The PDK used here is IHP SG13G2 with a modified .lib file: the timing, capacitance and power values were changed, while the .lef, .gds and wire RC files are unchanged. All results below are for the modified .lib, and differ from what the original PDK gives.

===== config.mk =====
export PLATFORM = ihp-sg13g2
export DESIGN_NAME = fetch_stage
export DESIGN_NICKNAME = d
export VERILOG_FILES = /design/src/rtl/fetch_pkg.sv /design/src/rtl/if_id_reg.sv /design/src/rtl/fetch_stage.sv
export SDC_FILE = /design/constraint.sdc
export NUM_CORES = 1
export LEC_CHECK = 0
export ABC_AREA = 1
export BUFFER_PORTS_ARGS = -buffer_cell sg13g2_buf_2
export CAP_MARGIN = 20
export CORE_ASPECT_RATIO = 0.75
export CORE_MARGIN = 24
export CORE_UTILIZATION = 55
export CTS_CLUSTER_DIAMETER = 30
export DETAILED_ROUTE_END_ITERATION = 16
export LIB_FILES = /design/modified/sg13g2_stdcell_typ_1p20V_25C.lib
export PLACE_DENSITY = 0.83
export SKIP_LAST_GASP = 1
export SLEW_MARGIN = 15
export SYNTH_ARGS = -nofsm -noshare
export SYNTH_HDL_FRONTEND = slang
export SYNTH_HIERARCHICAL = 1
export SYNTH_SLANG_ARGS = --single-unit

===== constraint.sdc =====
create_clock -name clk -period 4.9 [get_ports clk]
set_input_delay 0.98 -clock clk [delete_from_list [all_inputs] [get_ports clk]]
set_output_delay 0.98 -clock clk [all_outputs]
set_load 0.02 [all_outputs]

===== src/rtl/fetch_pkg.sv =====
// Shared definitions for the instruction fetch stage.
// Holds the fetch FSM state encoding, the default bubble instruction and the
// instruction size used to advance the program counter.
package fetch_pkg;

  typedef enum logic [1:0] {
    StFetch,     // request at PC_Out, accept the response
    StDiscard,   // waiting out an abandoned request, response is dropped
    StBuffered   // response captured while decode was stalled
  } fetch_state_e;

  // addi x0, x0, 0
  localparam logic [31:0] NOP_INSTR_DEFAULT = 32'h0000_0013;

  localparam int unsigned INSTR_BYTES = 4;

endpackage


===== src/rtl/if_id_reg.sv =====
// IF/ID pipeline register with stall and flush.
//   clk, reset          : clock, asynchronous active-high reset
//   stall               : hold contents (ignored when flush is set)
//   flush               : load a bubble, overrides stall
//   in_valid            : in_pc/in_instr carry a real instruction; otherwise a
//                         bubble is loaded when not stalled
//   in_pc, in_instr     : candidate instruction
//   id_valid, id_pc,
//   id_instr            : register contents seen by decode
module if_id_reg #(
  parameter logic [63:0] RESET_PC  = 64'd0,
  parameter logic [31:0] NOP_INSTR = fetch_pkg::NOP_INSTR_DEFAULT
) (
  input  logic        clk,
  input  logic        reset,
  input  logic        stall,
  input  logic        flush,
  input  logic        in_valid,
  input  logic [63:0] in_pc,
  input  logic [31:0] in_instr,
  output logic        id_valid,
  output logic [63:0] id_pc,
  output logic [31:0] id_instr
);

  logic        valid_q;
  logic [63:0] pc_q;
  logic [31:0] instr_q;

  // A bubble keeps the previous pc; only valid and the instruction word change.
  always_ff @(posedge clk or posedge reset) begin
    if (reset) begin
      valid_q <= 1'b0;
      pc_q    <= RESET_PC;
      instr_q <= NOP_INSTR;
    end else if (flush) begin
      valid_q <= 1'b0;
      instr_q <= NOP_INSTR;
    end else if (!stall) begin
      if (in_valid) begin
        valid_q <= 1'b1;
        pc_q    <= in_pc;
        instr_q <= in_instr;
      end else begin
        valid_q <= 1'b0;
        instr_q <= NOP_INSTR;
      end
    end
  end

  assign id_valid = valid_q;
  assign id_pc    = pc_q;
  assign id_instr = instr_q;

endmodule


===== src/rtl/fetch_stage.sv =====
// Instruction fetch stage: drives the instruction memory, computes the next
// PC and feeds the IF/ID register. Handles variable memory latency, decode
// stalls (one-entry skid buffer) and branch redirects (outstanding responses
// are dropped).
//   clk, reset               : clock, asynchronous active-high reset
//   PC_Out / PC_In           : current PC from / next PC to the program counter
//   imem_req, imem_addr      : instruction memory request and byte address
//   imem_ack, imem_rdata     : memory completion and instruction word
//   branch_taken,
//   branch_target            : redirect from execute
//   stall                    : decode cannot accept
//   id_valid, id_pc, id_instr: IF/ID register outputs
module fetch_stage
  import fetch_pkg::*;
#(
  parameter logic [63:0] RESET_PC  = 64'd0,
  parameter logic [31:0] NOP_INSTR = NOP_INSTR_DEFAULT
) (
  input  logic        clk,
  input  logic        reset,
  input  logic [63:0] PC_Out,
  output logic [63:0] PC_In,
  output logic        imem_req,
  output logic [63:0] imem_addr,
  input  logic        imem_ack,
  input  logic [31:0] imem_rdata,
  input  logic        branch_taken,
  input  logic [63:0] branch_target,
  input  logic        stall,
  output logic        id_valid,
  output logic [63:0] id_pc,
  output logic [31:0] id_instr
);

  fetch_state_e state_q;
  logic [63:0]  discard_addr_q;
  logic         buf_valid_q;
  logic [63:0]  buf_pc_q;
  logic [31:0]  buf_instr_q;

  logic         ifid_in_valid;
  logic [63:0]  ifid_in_pc;
  logic [31:0]  ifid_in_instr;

  // Memory interface and next PC. Reset forces the request low immediately so
  // an in-flight access is abandoned without waiting for its ack.
  always_comb begin
    imem_req  = 1'b0;
    imem_addr = PC_Out;
    PC_In     = PC_Out;
    if (!reset) begin
      unique case (state_q)
        StFetch:    imem_req = 1'b1;
        StDiscard: begin
          imem_req  = 1'b1;
          imem_addr = discard_addr_q;
        end
        StBuffered: imem_req = 1'b0;
        default:    imem_req = 1'b0;
      endcase
      if (branch_taken) begin
        PC_In = branch_target;
      end else if (state_q == StFetch && imem_ack) begin
        PC_In = PC_Out + 64'(INSTR_BYTES);
      end
    end
  end

  // In FETCH+ack+stall the IF/ID register holds on its own, so the same
  // in_valid works for both the direct path and the stalled case.
  always_comb begin
    ifid_in_valid = (state_q == StFetch && imem_ack) ||
                    (state_q == StBuffered && buf_valid_q);
    ifid_in_pc    = (state_q == StBuffered) ? buf_pc_q : PC_Out;
    ifid_in_instr = (state_q == StBuffered) ? buf_instr_q : imem_rdata;
  end

  always_ff @(posedge clk or posedge reset) begin
    if (reset) begin
      state_q        <= StFetch;
      discard_addr_q <= '0;
      buf_valid_q    <= 1'b0;
      buf_pc_q       <= RESET_PC;
      buf_instr_q    <= NOP_INSTR;
    end else begin
      unique case (state_q)
        StFetch: begin
          if (branch_taken) begin
            // A same-cycle ack completes the old request; otherwise wait it out.
            if (!imem_ack) begin
              discard_addr_q <= PC_Out;
              state_q        <= StDiscard;
            end
          end else if (imem_ack && stall) begin
            buf_valid_q <= 1'b1;
            buf_pc_q    <= PC_Out;
            buf_instr_q <= imem_rdata;
            state_q     <= StBuffered;
          end
        end
        StDiscard: begin
          if (!branch_taken && imem_ack) begin
            state_q <= StFetch;
          end
        end
        StBuffered: begin
          if (branch_taken || !stall) begin
            buf_valid_q <= 1'b0;
            state_q     <= StFetch;
          end
        end
        default: state_q <= StFetch;
      endcase
    end
  end

  if_id_reg #(
    .RESET_PC  (RESET_PC),
    .NOP_INSTR (NOP_INSTR)
  ) u_if_id_reg (
    .clk      (clk),
    .reset    (reset),
    .stall    (stall),
    .flush    (branch_taken),
    .in_valid (ifid_in_valid),
    .in_pc    (ifid_in_pc),
    .in_instr (ifid_in_instr),
    .id_valid (id_valid),
    .id_pc    (id_pc),
    .id_instr (id_instr)
  );

endmodule


===== ihp-sg13g2_excerpts/config.mk =====
# From ihp-sg13g2/config.mk (excerpt)
# The design's config.mk overrides what is set with ?=.
export DONT_USE_CELLS += \
sg13g2_lgcp_1 \
sg13g2_sighold \
sg13g2_slgcp_1 \
sg13g2_dfrbp_2
export MIN_ROUTING_LAYER    ?= Metal2
export MAX_ROUTING_LAYER    ?= Metal5

===== ihp-sg13g2_excerpts/tech.lef =====
# From ihp-sg13g2/lef/sg13g2_tech.lef (excerpt)
LAYER Metal1
  TYPE ROUTING ;
  DIRECTION HORIZONTAL ;
  PITCH 0.42 ;
  WIDTH 0.16 ;
END Metal1
LAYER Metal2
  TYPE ROUTING ;
  DIRECTION VERTICAL ;
  PITCH 0.48 ;
  WIDTH 0.20 ;
END Metal2
LAYER Metal3
  TYPE ROUTING ;
  DIRECTION HORIZONTAL ;
  PITCH 0.42 ;
  WIDTH 0.20 ;
END Metal3
LAYER Metal4
  TYPE ROUTING ;
  DIRECTION VERTICAL ;
  PITCH 0.48 ;
  WIDTH 0.20 ;
END Metal4
LAYER Metal5
  TYPE ROUTING ;
  DIRECTION HORIZONTAL ;
  PITCH 0.42 ;
  WIDTH 0.20 ;
END Metal5
# From ihp-sg13g2/lef/sg13g2_stdcell.lef (excerpt)
SITE CoreSite
  CLASS CORE ;
  SIZE 0.48 BY 3.78 ;
END CoreSite

===== ihp-sg13g2_excerpts/setRC.tcl =====
# From ihp-sg13g2/setRC.tcl (excerpt)
# Resistance in kohm and capacitance in pF, per um of wire. Final timing uses extracted values instead.
set_layer_rc -layer Metal2 -resistance 2.53519E-03 -capacitance 1.69121E-04
set_layer_rc -layer Metal3 -resistance 1.54329E-03 -capacitance 1.82832E-04
set_layer_rc -layer Metal4 -resistance 6.31424E-04 -capacitance 1.66454E-04
set_layer_rc -layer Metal5 -resistance 6.84051E-04 -capacitance 8.57431E-05
set_wire_rc -signal -resistance 2.07259E-03 -capacitance 1.73072E-04
set_wire_rc -clock -resistance 2.48603E-03 -capacitance 1.44812E-04

===== ihp-sg13g2_excerpts/modified/cells.lib =====
/* modified .lib (not the original values) */
/* An excerpt, not the whole library; the values are the modified ones that the flow read. Cells:
   for some kinds of gate, the type with the most total area after synthesis of run 1. It also
   covers part of the worst setup path after layout of run 1. Some of that path's arcs have their
   delay table, with only the index points near the path's slews and loads. Further tables are
   examples, with their first few index points only. Other cells, attributes and tables are omitted.
   */
/* /design/modified/sg13g2_stdcell_typ_1p20V_25C.lib (modified) */
library (sg13g2_stdcell_typ_1p20V_25C) {
  delay_model : table_lookup;
  capacitive_load_unit (1,pf);
  leakage_power_unit : "1pW";
  time_unit : "1ns";
  voltage_unit : "1V";
  input_threshold_pct_fall : 50;
  input_threshold_pct_rise : 50;
  nom_voltage : 1.2;
  output_threshold_pct_fall : 50;
  output_threshold_pct_rise : 50;
  slew_lower_threshold_pct_fall : 20;
  slew_lower_threshold_pct_rise : 20;
  slew_upper_threshold_pct_fall : 80;
  slew_upper_threshold_pct_rise : 80;
  power_lut_template (POWER_7x7ds1) {
    variable_1 : input_transition_time;
    variable_2 : total_output_net_capacitance;
  }
  lu_table_template (TIMING_DELAY_7x7ds1) {
    variable_1 : input_net_transition;
    variable_2 : total_output_net_capacitance;
  }
  power_lut_template (passive_POWER_7x1ds1) {
    variable_1 : input_transition_time;
  }
  cell (sg13g2_a21oi_1) {
    area : 9.072;
    cell_leakage_power : 108.753;
    pin (Y) {
      direction : "output";
      function : "!((A1*A2)+B1)";
      timing () {
        related_pin : "A1";
        timing_sense : negative_unate;
        timing_type : combinational;
        cell_rise (TIMING_DELAY_7x7ds1) {
          index_1 ("0.0186, 0.0966");
          index_2 ("0.001, 0.0234");
          values ( \
            "0.0304916, 0.116157", \
            "0.0472211, 0.137255" \
          );
        }
      }
    }
    pin (A1) {
      direction : "input";
      capacitance : 0.00304406;
    }
    pin (A2) {
      direction : "input";
      capacitance : 0.00307998;
    }
    pin (B1) {
      direction : "input";
      capacitance : 0.00290707;
    }
  }
  cell (sg13g2_buf_1) {
    area : 7.2576;
    cell_leakage_power : 71.7061;
    pin (X) {
      direction : "output";
      function : "A";
    }
    pin (A) {
      direction : "input";
      capacitance : 0.00228602;
    }
  }
  cell (sg13g2_buf_2) {
    area : 9.072;
    pin (X) {
      direction : "output";
      function : "A";
      timing () {
        related_pin : "A";
        timing_sense : positive_unate;
        timing_type : combinational;
        cell_rise (TIMING_DELAY_7x7ds1) {
          index_1 ("0.0186, 0.0966, 0.174");
          index_2 ("0.001, 0.0468");
          values ( \
            "0.0381264, 0.0858174", \
            "0.0635857, 0.112012", \
            "0.0800584, 0.129492" \
          );
        }
      }
    }
    pin (A) {
      direction : "input";
      capacitance : 0.00264545;
    }
  }
  cell (sg13g2_dfrbpq_1) {
    area : 48.9888;
    cell_leakage_power : 377.782;
    pin (Q) {
      direction : "output";
      function : "IQ";
      timing () {
        related_pin : "CLK";
        timing_sense : non_unate;
        timing_type : rising_edge;
        cell_rise (TIMING_DELAY_7x7ds1) {
          index_1 ("0.0186, 0.0966, 0.174");
          index_2 ("0.001, 0.0234");
          values ( \
            "0.178196, 0.252574", \
            "0.221027, 0.29606", \
            "0.250289, 0.325185" \
          );
        }
      }
    }
    pin (CLK) {
      direction : "input";
      capacitance : 0.00274198;
      internal_power () {
        rise_power (passive_POWER_7x1ds1) {
          index_1 ("0.0186, 0.0966");
          values ( \
            "0.0148027, 0.0142851" \
          );
        }
      }
    }
    pin (D) {
      direction : "input";
      capacitance : 0.00140542;
    }
    pin (RESET_B) {
      direction : "input";
      capacitance : 0.00503579;
    }
    ff (IQ,IQN) {
      clear : "RESET_B'";
      clocked_on : "CLK";
      next_state : "D";
    }
  }
  cell (sg13g2_inv_1) {
    area : 5.4432;
    cell_leakage_power : 67.4134;
    pin (Y) {
      direction : "output";
      function : "!(A)";
      timing () {
        related_pin : "A";
        timing_sense : negative_unate;
        timing_type : combinational;
        cell_rise (TIMING_DELAY_7x7ds1) {
          index_1 ("0.0966, 0.174");
          index_2 ("0.001, 0.0234, 0.039");
          values ( \
            "0.0418251, 0.133748, 0.180959", \
            "0.0519323, 0.169082, 0.221799" \
          );
        }
      }
    }
    pin (A) {
      direction : "input";
      capacitance : 0.00232263;
    }
  }
  cell (sg13g2_inv_4) {
    area : 10.8864;
    pin (Y) {
      direction : "output";
      function : "!(A)";
      timing () {
        related_pin : "A";
        timing_sense : negative_unate;
        timing_type : combinational;
        cell_rise (TIMING_DELAY_7x7ds1) {
          index_1 ("0.0186, 0.0966, 0.174, 0.3294");
          index_2 ("0.001, 0.0936");
          values ( \
            "0.0175455, 0.0886301", \
            "0.0326193, 0.133165", \
            "0.0398694, 0.168357", \
            "0.0482522, 0.222803" \
          );
        }
      }
    }
    pin (A) {
      direction : "input";
      capacitance : 0.00908909;
    }
  }
  cell (sg13g2_mux2_1) {
    area : 18.144;
    cell_leakage_power : 179.827;
    pin (X) {
      direction : "output";
      function : "(!S*A0)+(S*A1)";
      timing () {
        related_pin : "A0";
        timing_sense : positive_unate;
        timing_type : combinational;
        cell_rise (TIMING_DELAY_7x7ds1) {
          index_1 ("0.0186, 0.0966");
          index_2 ("0.001, 0.0234, 0.039");
          values ( \
            "0.0637652, 0.120764, 0.156591", \
            "0.0924288, 0.149696, 0.185601" \
          );
        }
      }
    }
    pin (A0) {
      direction : "input";
      capacitance : 0.00216883;
    }
    pin (A1) {
      direction : "input";
      capacitance : 0.00225;
    }
    pin (S) {
      direction : "input";
      capacitance : 0.00393924;
    }
  }
  cell (sg13g2_nand2_1) {
    area : 7.2576;
    cell_leakage_power : 108.869;
    pin (Y) {
      direction : "output";
      function : "!(A*B)";
      internal_power () {
        related_pin : "B";
        rise_power (POWER_7x7ds1) {
          index_1 ("0.0186, 0.0966");
          index_2 ("0.001, 0.0234");
          values ( \
            "0.00178388, 0.0019188", \
            "0.00164437, 0.00179431" \
          );
        }
      }
    }
    pin (A) {
      direction : "input";
      capacitance : 0.00219331;
    }
    pin (B) {
      direction : "input";
      capacitance : 0.00226337;
    }
  }
  cell (sg13g2_nand2_2) {
    area : 10.8864;
    pin (Y) {
      direction : "output";
      function : "!(A*B)";
      timing () {
        related_pin : "A";
        timing_sense : negative_unate;
        timing_type : combinational;
        cell_fall (TIMING_DELAY_7x7ds1) {
          index_1 ("0.0186, 0.0966");
          index_2 ("0.001, 0.0468");
          values ( \
            "0.0188761, 0.0873712", \
            "0.0330917, 0.115522" \
          );
        }
      }
    }
    pin (A) {
      direction : "input";
      capacitance : 0.00424963;
    }
    pin (B) {
      direction : "input";
      capacitance : 0.00434198;
    }
  }
  cell (sg13g2_nand3_1) {
    area : 9.072;
    pin (Y) {
      direction : "output";
      function : "!(A*B*C)";
      timing () {
        related_pin : "A";
        timing_sense : negative_unate;
        timing_type : combinational;
        cell_fall (TIMING_DELAY_7x7ds1) {
          index_1 ("0.0186, 0.0966");
          index_2 ("0.001, 0.0234");
          values ( \
            "0.0298721, 0.122565", \
            "0.047206, 0.147615" \
          );
        }
      }
    }
    pin (A) {
      direction : "input";
      capacitance : 0.00218863;
    }
    pin (B) {
      direction : "input";
      capacitance : 0.00228721;
    }
    pin (C) {
      direction : "input";
      capacitance : 0.00226417;
    }
  }
  cell (sg13g2_nand4_1) {
    area : 10.8864;
    pin (Y) {
      direction : "output";
      function : "!(A*B*C*D)";
      timing () {
        related_pin : "A";
        timing_sense : negative_unate;
        timing_type : combinational;
        cell_fall (TIMING_DELAY_7x7ds1) {
          index_1 ("0.0186, 0.0966");
          index_2 ("0.001, 0.0234, 0.039, 0.0648");
          values ( \
            "0.0388567, 0.160623, 0.243926, 0.381468", \
            "0.056633, 0.183261, 0.266876, 0.404751" \
          );
        }
      }
    }
    pin (A) {
      direction : "input";
      capacitance : 0.00218198;
    }
    pin (B) {
      direction : "input";
      capacitance : 0.00228786;
    }
    pin (C) {
      direction : "input";
      capacitance : 0.00230209;
    }
    pin (D) {
      direction : "input";
      capacitance : 0.0022795;
    }
  }
  cell (sg13g2_nor3_1) {
    area : 9.072;
    cell_leakage_power : 126.462;
    pin (Y) {
      direction : "output";
      function : "!(A+B+C)";
      timing () {
        related_pin : "A";
        timing_sense : negative_unate;
        timing_type : combinational;
        cell_rise (TIMING_DELAY_7x7ds1) {
          index_1 ("0.0186, 0.0966, 0.174");
          index_2 ("0.001, 0.0234");
          values ( \
            "0.0790696, 0.28387", \
            "0.10541, 0.312074", \
            "0.121407, 0.334423" \
          );
        }
      }
    }
    pin (A) {
      direction : "input";
      capacitance : 0.00343252;
    }
    pin (B) {
      direction : "input";
      capacitance : 0.00344538;
    }
    pin (C) {
      direction : "input";
      capacitance : 0.00330459;
    }
  }
  cell (sg13g2_o21ai_1) {
    area : 9.072;
    cell_leakage_power : 122.841;
    pin (Y) {
      direction : "output";
      function : "!((A1+A2)*B1)";
      timing () {
        related_pin : "A2";
        timing_sense : negative_unate;
        timing_type : combinational;
        cell_rise (TIMING_DELAY_7x7ds1) {
          index_1 ("0.0186, 0.0966");
          index_2 ("0.001, 0.0234");
          values ( \
            "0.0450325, 0.1666", \
            "0.067681, 0.194034" \
          );
        }
      }
      internal_power () {
        related_pin : "B1";
        rise_power (POWER_7x7ds1) {
          index_1 ("0.0186, 0.0966, 0.174");
          index_2 ("0.001, 0.0234");
          values ( \
            "0.0017434, 0.00227209", \
            "0.00158552, 0.00202911", \
            "0.00173816, 0.0018802" \
          );
        }
      }
    }
    pin (A1) {
      direction : "input";
      capacitance : 0.00343898;
    }
    pin (A2) {
      direction : "input";
      capacitance : 0.00340741;
    }
    pin (B1) {
      direction : "input";
      capacitance : 0.00327382;
    }
  }
  cell (sg13g2_xnor2_1) {
    area : 14.5152;
    cell_leakage_power : 204.505;
    pin (Y) {
      direction : "output";
      function : "!(A^B)";
      timing () {
        related_pin : "A";
        timing_sense : non_unate;
        timing_type : combinational;
        cell_rise (TIMING_DELAY_7x7ds1) {
          index_1 ("0.0186, 0.0966, 0.174");
          index_2 ("0.001, 0.0234");
          values ( \
            "0.0674512, 0.231155", \
            "0.101603, 0.271043", \
            "0.122819, 0.305495" \
          );
        }
      }
    }
    pin (A) {
      direction : "input";
      capacitance : 0.0062964;
    }
    pin (B) {
      direction : "input";
      capacitance : 0.00569891;
    }
  }
}

(results with the modified .lib)
The excerpt's cells in the synthesized netlist of run 1 --
Cells by type:
- dfrbpq_1 | number 260, area of all instances 12737.1 µm²
- nand2_1 | number 633, area of all instances 4594.1 µm²
- o21ai_1 | number 313, area of all instances 2839.5 µm²
- nand4_1 | number 121, area of all instances 1317.3 µm²
- mux2_1 | number 68, area of all instances 1233.8 µm²
- nand3_1 | number 102, area of all instances 925.3 µm²
- inv_1 | number 151, area of all instances 821.9 µm²
- buf_1 | number 113, area of all instances 820.1 µm²
- a21oi_1 | number 18, area of all instances 163.3 µm²
- buf_2 | number 14, area of all instances 127.0 µm²
- nor3_1 | number 10, area of all instances 90.7 µm²
- inv_4 | number 7, area of all instances 76.2 µm²
- nand2_2 | number 6, area of all instances 65.3 µm²
- xnor2_1 | number 4, area of all instances 58.1 µm²
- types not in the excerpt (10) | number 61, area of all instances 622.3 µm²
- total | number 1881, area of all instances 26492.0 µm²

Cell delays on the worst setup path of the routed design of run 1 --
With extracted wires. A load is pins plus wire; the timer also models wire resistance, so a delay can differ from the table's value at that load.
Start of the path: path type input to output, arrival at the input port 0.9800 ns
Arcs:
- buf_2 | pins A to X, transitions rise to rise, wire delay to the input 0.0002 ns, input transition 0.0003 ns, fanout 5, load capacitance 0.0264 pF, cell delay 0.0581 ns
- nand4_1 | pins C to Y, transitions rise to fall, wire delay to the input 0.0006 ns, input transition 0.0425 ns, fanout 1, load capacitance 0.0049 pF, cell delay 0.0802 ns
- inv_2 | pins A to Y, transitions fall to rise, wire delay to the input 0.0000 ns, input transition 0.0625 ns, fanout 2, load capacitance 0.0066 pF, cell delay 0.0384 ns
- nand4_1 | pins A to Y, transitions rise to fall, wire delay to the input 0.0000 ns, input transition 0.0297 ns, fanout 3, load capacitance 0.0117 pF, cell delay 0.1000 ns
- inv_1 | pins A to Y, transitions fall to rise, wire delay to the input 0.0001 ns, input transition 0.1081 ns, fanout 1, load capacitance 0.0063 pF, cell delay 0.0657 ns
- nand4_1 | pins A to Y, transitions rise to fall, wire delay to the input 0.0001 ns, input transition 0.0509 ns, fanout 3, load capacitance 0.0151 pF, cell delay 0.1240 ns
- inv_1 | pins A to Y, transitions fall to rise, wire delay to the input 0.0002 ns, input transition 0.1323 ns, fanout 1, load capacitance 0.0035 pF, cell delay 0.0579 ns
- nand4_1 | pins A to Y, transitions rise to fall, wire delay to the input 0.0000 ns, input transition 0.0450 ns, fanout 3, load capacitance 0.0138 pF, cell delay 0.1150 ns
- inv_2 | pins A to Y, transitions fall to rise, wire delay to the input 0.0002 ns, input transition 0.1227 ns, fanout 3, load capacitance 0.0095 pF, cell delay 0.0580 ns
- nand4_1 | pins A to Y, transitions rise to fall, wire delay to the input 0.0000 ns, input transition 0.0454 ns, fanout 3, load capacitance 0.0187 pF, cell delay 0.1425 ns
- inv_4 | pins A to Y, transitions fall to rise, wire delay to the input 0.0002 ns, input transition 0.1592 ns, fanout 7, load capacitance 0.0392 pF, cell delay 0.0887 ns
- nand2_2 | pins A to Y, transitions rise to fall, wire delay to the input 0.0011 ns, input transition 0.0738 ns, fanout 2, load capacitance 0.0104 pF, cell delay 0.0449 ns
- inv_2 | pins A to Y, transitions fall to rise, wire delay to the input 0.0001 ns, input transition 0.0375 ns, fanout 2, load capacitance 0.0092 pF, cell delay 0.0364 ns
- nand3_1 | pins A to Y, transitions rise to fall, wire delay to the input 0.0001 ns, input transition 0.0299 ns, fanout 2, load capacitance 0.0174 pF, cell delay 0.1007 ns
- inv_4 | pins A to Y, transitions fall to rise, wire delay to the input 0.0003 ns, input transition 0.1242 ns, fanout 4, load capacitance 0.0138 pF, cell delay 0.0505 ns
- nand4_1 | pins A to Y, transitions rise to fall, wire delay to the input 0.0001 ns, input transition 0.0402 ns, fanout 3, load capacitance 0.0317 pF, cell delay 0.2107 ns
- inv_4 | pins A to Y, transitions fall to rise, wire delay to the input 0.0013 ns, input transition 0.2494 ns, fanout 6, load capacitance 0.0236 pF, cell delay 0.0805 ns
- nand2_2 | pins A to Y, transitions rise to fall, wire delay to the input 0.0003 ns, input transition 0.0675 ns, fanout 3, load capacitance 0.0235 pF, cell delay 0.0655 ns
- o21ai_1 | pins A2 to Y, transitions fall to rise, wire delay to the input 0.0003 ns, input transition 0.0612 ns, fanout 1, load capacitance 0.0111 pF, cell delay 0.1132 ns
- nand2_1 | pins A to Y, transitions rise to fall, wire delay to the input 0.0002 ns, input transition 0.1098 ns, fanout 1, load capacitance 0.0084 pF, cell delay 0.0638 ns
- nand2b_1 | pins B to Y, transitions fall to rise, wire delay to the input 0.0001 ns, input transition 0.0489 ns, fanout 1, load capacitance 0.0048 pF, cell delay 0.0328 ns
- buf_2 | pins A to X, transitions rise to rise, wire delay to the input 0.0000 ns, input transition 0.0263 ns, fanout 1, load capacitance 0.0251 pF, cell delay 0.0655 ns
End of the path: data arrival time 2.7792 ns, required time 3.9200 ns, slack 1.1408 ns

(results with the modified .lib)
==> results.md, run 1 <==
- Residual DRC: 0
- Final core occ: 0.7417
- Clock Skew: about 0.0064 ns
- Syn Inst Count: ~1.9k
- Synth warn: 4
- Row cnt: slightly below 50
- Synthesis-to-finish area growth: 31.17%
- Initial DRC count: around 1.4k
- Largest net degree at the start of global routing: 17
- Comb power frac: 0.178
- Detailed Place HPWL: 61460 um
- Die height: 238.1 um
- Number of synthesized register bits: 260
- Slowest CP cell: nand4_1
- Clk sinks: 260
- Max-fanout violation count: 1
- Synthesized area: 26490 sq um
- Most used cell, CP: nand4_1
- Cells along the critical path: buf_2 -> nand4_1 -> inv_2 -> nand4_1 -> inv_1 -> nand4_1 -> inv_1 -> nand4_1 -> inv_2 -> nand4_1 -> inv_4 -> nand2_2 -> inv_2 -> nand3_1 -> inv_4 -> nand4_1 -> inv_4 -> nand2_2 -> o21ai_1 -> nand2_1 -> nand2b_1 -> buf_2
- Switching Share: 0.2124
- First-pass GRT wire length: ~120000 um
- DRT Pass-1 Iters: 5
- Pleak: slightly above 0.9 uW
- CP Launch Type: input pin
- IO Count: 391
- CTS H-tree depth: 4
- Grt total ovfl: 0
- Die width: around 300 um
- Core Box Area: approximately 47000 sq um
- Commonest non-fill, non-tap cells in the layout: 633 x nand2_1, 399 x buf_2, 313 x o21ai_1, 260 x dfrbpq_1, 221 x buf_1
- Slew Viols, Final: 0
- Cells resized by post-CTS repair: 0
- Peak supply drop: 15.86 mV
- Syn Nets: between 2k and 2.5k
- TritonCTS Buffers: 76
- Final Critical Period: ~3.8 ns
- Antenna Nets Post-Route: 0
- Synth unique cells: 24
- Final RePlAce weighted congestion: 0.6138
- Unrepaired setup endpoints after global routing: no
- Cell taking the most area after synthesis: dfrbpq_1
- CTS root buf: buf_8
- Vias in the first global route: 15.46k
- Share of layout cells above drive strength 1: 0.2149
- TAP cells: 0
- Post-route setup TNS: 0 ns
- Worst EP arrival: between 2 and 3 ns
- Input/output buffers: 390
- Sequential area share after synthesis: 0.4808
- Top FF cell, synth: dfrbpq_1
- Starting Density: 0.5654
- Commonest non-fill, non-tap cell in the layout: nand2_1
- GRT Overall Usage: 0.1380
- DIE AREA: between 70000 and 80000 sq um
- Max-Cap Viols: 0
- CP Data Required Time: 3.92 ns
- Initial antenna violation count: 0
- Seq pwr share: 0.491
- Final WL: 78060 um
- Hold Crit Start: u_if_id_reg/id_pc[21]
- Slew headroom: 0.8313
- Cell Int Power: between 9000 and 10000 uW
- Syn Area/Cell: ~14 sq um
- Critical path class: in -> out
- Final net count: roughly 2.6k
- Fmax: 266.0 MHz
- # setup viols final: 0
- Vias per inst: 6.453
- Synth top area share: 0.4808
- Final hold violation count: 0
- Clock transition at the registers of the reported paths: 0.01 ns
- Antenna cells: 0
- CP Capture Type: primary output
- Reg2reg start: state_q[0]
- Worst path max stage delay: 0.21 ns
- Violated checks: max-fanout violations
- Vias: between 15k and 20k
- Type of the tightest min-delay check: reg -> reg
- CTS tree: built
- Post-CTS setup buffers: 0
- Skew-Pair Late Insertion Delay: about 0.25 ns
- Status: complete, but fails checks
- Synth area leaders: dfrbpq_1 48%, nand2_1 17%, o21ai_1 11%
- Launch point of the critical path: PC_Out[2]
- Hold buffers post-CTS: 0
- Worst Path Max Fanout: 7
- Worst Tran Pin Value: roughly 0.42 ns
- Wire per inst: about 32 um
- Clk pwr share: 0.331
- Switch Pwr: between 2000 and 2500 uW
- Clk buf depth: 3
- Final period util: 0.7672
- P per Cell Area: between 300 and 400 nW/um^2
power groups by stage:
| stage | combinational, uW | clock [uW] | sequential [uW] |
|---|---|---|---|
| 3_3_place_gp | 1960 | 0 | 5730 |
| 2_1_floorplan | 1090 | 0 | 5840 |
| 5_1_grt | 2270 | 3990 | 5820 |
| 4_1_cts | 2070 | 3880 | 5760 |
| 6_report | 2080 | 3890 | 5760 |
| 3_5_place_dp | 2020 | 0 | 5760 |
cell families (layout without fill, tap and decap cells):
| family | Yosys count | after routing | share of synthesized area |
|---|---|---|---|
| xor+xnor | 4 | 4 | 0.002192 |
| compound gates | 344 | 344 | 0.1195 |
| flops | 260 | 260 | 0.4808 |
| mux | 68 | 68 | 0.04657 |
| simple gates | 902 | 902 | 0.2741 |
| buf+inv | 303 | 897 | 0.07684 |
synthesized netlist by cell type, types with 7 or more instances:
library cell    n
buf_1         113
inv_2          11
mux2_1         68
nand4_1       121
a21oi_1        18
buf_2          14
inv_4           7
inv_1         151
nand2b_1       19
nand2_1       633
a21o_1         12
dfrbpq_1      260
nor3_1         10
nand3_1       102
nor2_1          7
o21ai_1       313
worst max-delay path: cells and delay by family:
| family | cells | cell delay, ns |
|---|---|---|
| buffers and inverters | 10 | 0.62 |
| AO/OA/AOI/OAI | 1 | 0.11 |
| AND/OR/NAND/NOR | 11 | 1.07 |
sequential cells by signal, summed over array words and instances (netlist names):
| name | flops |
|---|---|
| buf_pc_q | 64 |
| discard_addr_q | 64 |
| u_if_id_reg/id_pc | 64 |
| buf_instr_q | 32 |
| u_if_id_reg/id_instr | 32 |
| state_q | 2 |
| buf_valid_q | 1 |
| u_if_id_reg/id_valid | 1 |
layer usage:
| metal | GRT usage | vias to the layer above | share of wire | routed length [um] |
|---|---|---|---|---|
| Metal1 | - | 7600 | - | - |
| Metal2 | 0.3325 | 7502 | 0.48 | 37430 |
| Metal3 | 0.2241 | 857 | 0.45 | 35120 |
| Metal4 | 0.004935 | 12 | 0.069 | 5360 |
| Metal5 | 0.0006726 | - | 0.0018 | 144 |
worst paths after layout:
| check | endpoint | slack [ns] | cells past startpoint |
|---|---|---|---|
| max reg2reg | buf_pc_q[23] | 3.21 | 16 |
| max in group asynchronous | discard_addr_q[45] | 2.70 | 9 |
| min reg2reg | u_if_id_reg/id_pc[21] | 0.28 | 2 |
| min | u_if_id_reg/id_pc[21] | 0.28 | 2 |
| min in group asynchronous | u_if_id_reg/id_pc[30] | 1.22 | 3 |
| max | PC_In[61] | 1.14 | 22 |
cell type report:
class,count,area [sq um]
clock inverters,15,134.3
inverters,169,978.0
fillers,2025,12100
flip-flops and latches,260,12740
multi-input cells,1318,11720
repair buffers,611,5142
clock buffers,102,4039
metrics by stage:
step,std cells,total power (uW),cell area (sq um),hold slack [ns],worst slack (ns)
2_1_floorplan,1881,6930,26490,0.2641,0.7828
4_1_cts,2475,11710,34750,0.2826,1.204
5_1_grt,2475,12080,34750,0.2959,0.9850
6_report,2475,11740,34750,0.2809,1.141
3_5_place_dp,2358,7779,30580,0.2763,1.238
3_3_place_gp,2358,7691,30580,0.2752,1.295
Note: power is estimated with default switching activity, not from simulation.
==> run 2, diff against run 1 <==
--- a/config.mk
+++ b/config.mk
@@ -10,11 +10,11 @@
 export CAP_MARGIN = 20
 export CORE_ASPECT_RATIO = 0.75
 export CORE_MARGIN = 24
-export CORE_UTILIZATION = 55
+export CORE_UTILIZATION = 50
 export CTS_CLUSTER_DIAMETER = 30
 export DETAILED_ROUTE_END_ITERATION = 16
 export LIB_FILES = /design/modified/sg13g2_stdcell_typ_1p20V_25C.lib
-export PLACE_DENSITY = 0.83
+export PLACE_DENSITY = 0.79
 export SKIP_LAST_GASP = 1
 export SLEW_MARGIN = 15
 export SYNTH_ARGS = -nofsm -noshare
==> constraint.sdc (replaced) <==
create_clock -name clk -period 3.3 [get_ports clk]
set_input_delay 0.66 -clock clk [delete_from_list [all_inputs] [get_ports clk]]
set_output_delay 0.66 -clock clk [all_outputs]
set_load 0.02 [all_outputs]
(results with the modified .lib)
==> run 2 against run 1 <==
Against the previous run:
- final cell count is 0.48% higher
- final area about the same
- via count shrank 1.4%
- critical path depth is 1 lower
- sequential share of layout area about the same
- the run still ends with max-fanout violations unresolved
- utilization shrank 7.5 points
- non-clock buffer count is 4 higher
- combinational power rose by 47%
- largest power group unchanged
- register-to-register slack got worse by 1.5 ns
- clock skew shrank 0.00080 ns
- critical path type unchanged
- clock-buffer cell count shrank 5
==> results.md, run 2 (synthesis gave the netlist of run 1 again) <==
- Status: complete, but fails checks
- Violated checks: max-fanout violations
- Final net count: 2610 (+0.35%)
- Hold buffers post-CTS: 0 (unchanged)
- Residual DRC: 0 (unchanged)
- TritonCTS Buffers: 81 (+6.6%)
- Most used cell, CP: nand4_1
- Commonest non-fill, non-tap cells in the layout: 633 x nand2_1, 399 x buf_2, 313 x o21ai_1, 260 x dfrbpq_1, 223 x buf_1
- Slew Viols, Final: 0 (unchanged)
- Commonest non-fill, non-tap cell in the layout: nand2_1
- Vias per inst: 6.334 (-1.8%)
- CP Data Required Time: 2.64 ns (-1.28 ns)
- Worst Path Max Fanout: 6 (-1)
- Initial DRC count: 1105 (-23%)
- First-pass GRT wire length: 114600 um (-0.71%)
- Clk buf depth: 3 (unchanged)
- Type of the tightest min-delay check: reg -> reg
- Final core occ: 0.6666 (-0.07509)
- Max-fanout violation count: 1 (unchanged)
- Fillers: 2549 (+26%)
- IO Count: 391 (unchanged)
- Worst path max stage delay: 0.17 ns (-0.04 ns)
- Antenna Nets Post-Route: 0 (unchanged)
- # setup viols final: 0 (unchanged)
- DRT Pass-1 Iters: 5 (unchanged)
- Fmax: 325.9 MHz
- Critical path class: in -> out
- Clock Skew: 0.005625 ns (-0.0007990 ns)
- P per Cell Area: 498.9 nW/um^2 (+48%)
- Skew-Pair Late Insertion Delay: 0.25 ns (about the same)
- Vias in the first global route: 15.48k (+0.10%)
- CP top delay family: simple AND/OR/NAND/NOR gates
- Synthesis-to-finish area growth: 31.28% (about the same)
- Worst EP arrival: 2.41 ns (-0.37 ns)
- Largest net degree at the start of global routing: 17 (unchanged)
- Slowest CP cell: nand4_1
- Share of layout cells above drive strength 1: 0.2179 (+0.002984)
- R2R setup slack: 1.71 ns (-1.50 ns)
- Slew headroom: 0.8572 (+0.02587)
- Final Critical Period: between 3 and 4 ns
- CP Launch Type: input pin
- Wire per inst: 31.19 um (-1.1%)
- DIE AREA: 77610 sq um (+8.2%)
- Final period util: 0.9299
- Starting Density: 0.5078 (-0.05767)
- Cells along the critical path: buf_2 -> nand4_1 -> inv_2 -> nand4_1 -> inv_2 -> nand4_1 -> inv_2 -> nand4_1 -> inv_4 -> nand4_1 -> inv_2 -> nand4_1 -> inv_2 -> nand4_1 -> buf_4 -> inv_4 -> nand4_1 -> nand2_1 -> nand2_2 -> nand2_2 -> buf_2
- Max-Cap Viols: 0 (unchanged)
- Row cnt: 52 (+6.1%)
- Detailed Place HPWL: 62280 um (+1.3%)
- Final WL: 77580 um (-0.62%)
- Unrepaired setup endpoints after global routing: no
- Die width: 313.8 um (+4.1%)
- Pleak: 1.213 uW (+31%)
- Vias: 15.75k (-1.4%)
- CP Capture Type: primary output
- Die height: 247.3 um (+3.9%)
- Initial antenna violation count: 0 (unchanged)
- TAP cells: 0 (unchanged)
- CTS H-tree depth: 4 (unchanged)
- Antenna cells: 0 (unchanged)
- Final RePlAce weighted congestion: 0.6270 (+2.2%)
- Peak supply drop: 23.30 mV (+47%)
- Input/output buffers: 390 (unchanged)
- Grt total ovfl: 0 (unchanged)
- Post-route setup TNS: 0 ns (unchanged)
- Final hold violation count: 0 (unchanged)
- CTS tree: built
- GRT Overall Usage: 0.1264 (-0.01166)
- Core Box Area: 52170 sq um (+11%)
- Clock transition at the registers of the reported paths: 0.01 ns (about the same)
- Clk sinks: 260 (unchanged)
- Worst Tran Pin Value: 0.3581 ns (-0.06486 ns)
- Buf/Inv on CP: 10 (unchanged)
- CTS root buf: buf_8
-- run 2: report_power, final --
| group | internal (uW) | total, uW | switching, uW |
|---|---|---|---|
| logic | 1190 | 3060 | 1860 |
| registers | 8150 | 8580 | 433 |
| clock network | 4320 | 5710 | 1400 |
| total | 13700 | 17400 | 3690 |
-- run 2: repair_timing --
item,in CTS,in global routing
resized for setup,0,0
setup buffers,0,1
setup endpoints to repair,0,4
-- run 2: area by class of cell --
| type | count | area, sq um | share of cell area |
|---|---|---|---|
| clock buffers | 97 | 3935 | 0.1132 |
| multi-input cells | 1318 | 11720 | 0.3370 |
| inverters | 169 | 978.0 | 0.02812 |
| repair buffers | 615 | 5180 | 0.1489 |
| flip-flops and latches | 260 | 12740 | 0.3662 |
| clock inverters | 28 | 228.6 | 0.006573 |
-- run 2: metal layers --
layer | share of wire | up-vias | global-route usage | wire (um)
Metal1 | - | 7609 | - | -
Metal2 | 0.49 | 7435 | 0.3049 | 38130
Metal3 | 0.45 | 686 | 0.2045 | 34760
Metal4 | 0.056 | 23 | 0.004715 | 4371
Metal5 | 0.0040 | - | 0.001281 | 310
-- run 2: tightest hold or removal path, delay by kind of cell (launching register included) --
kind	cells	cell delay, ns
flops	1	0.19
simple gates	2	0.06
-- run 2: worst paths after layout --
path,startpoint,end,cells past startpoint
max,PC_Out[3],PC_In[60],21
max in group asynchronous,reset,buf_pc_q[60],8
min reg2reg,u_if_id_reg/id_pc[22],u_if_id_reg/id_pc[22],2
min,u_if_id_reg/id_pc[22],u_if_id_reg/id_pc[22],2
min in group asynchronous,reset,u_if_id_reg/id_instr[13],4
max reg2reg,state_q[0],u_if_id_reg/id_pc[25],13
-- run 2: metrics by stage --
stage	setup slack [ns]	area, sq um	total power [uW]	hold slack (ns)	instances
6_report	0.2313	34780	17350	0.2805	2487
5_1_grt	0.05315	34780	17900	0.2882	2487
4_1_cts	0.1253	34760	17340	0.2819	2486
3_5_place_dp	0.1373	30600	11590	0.2763	2361
3_3_place_gp	0.2770	30600	11480	0.2738	2361
2_1_floorplan	0.6241	26490	10270	0.2641	1881
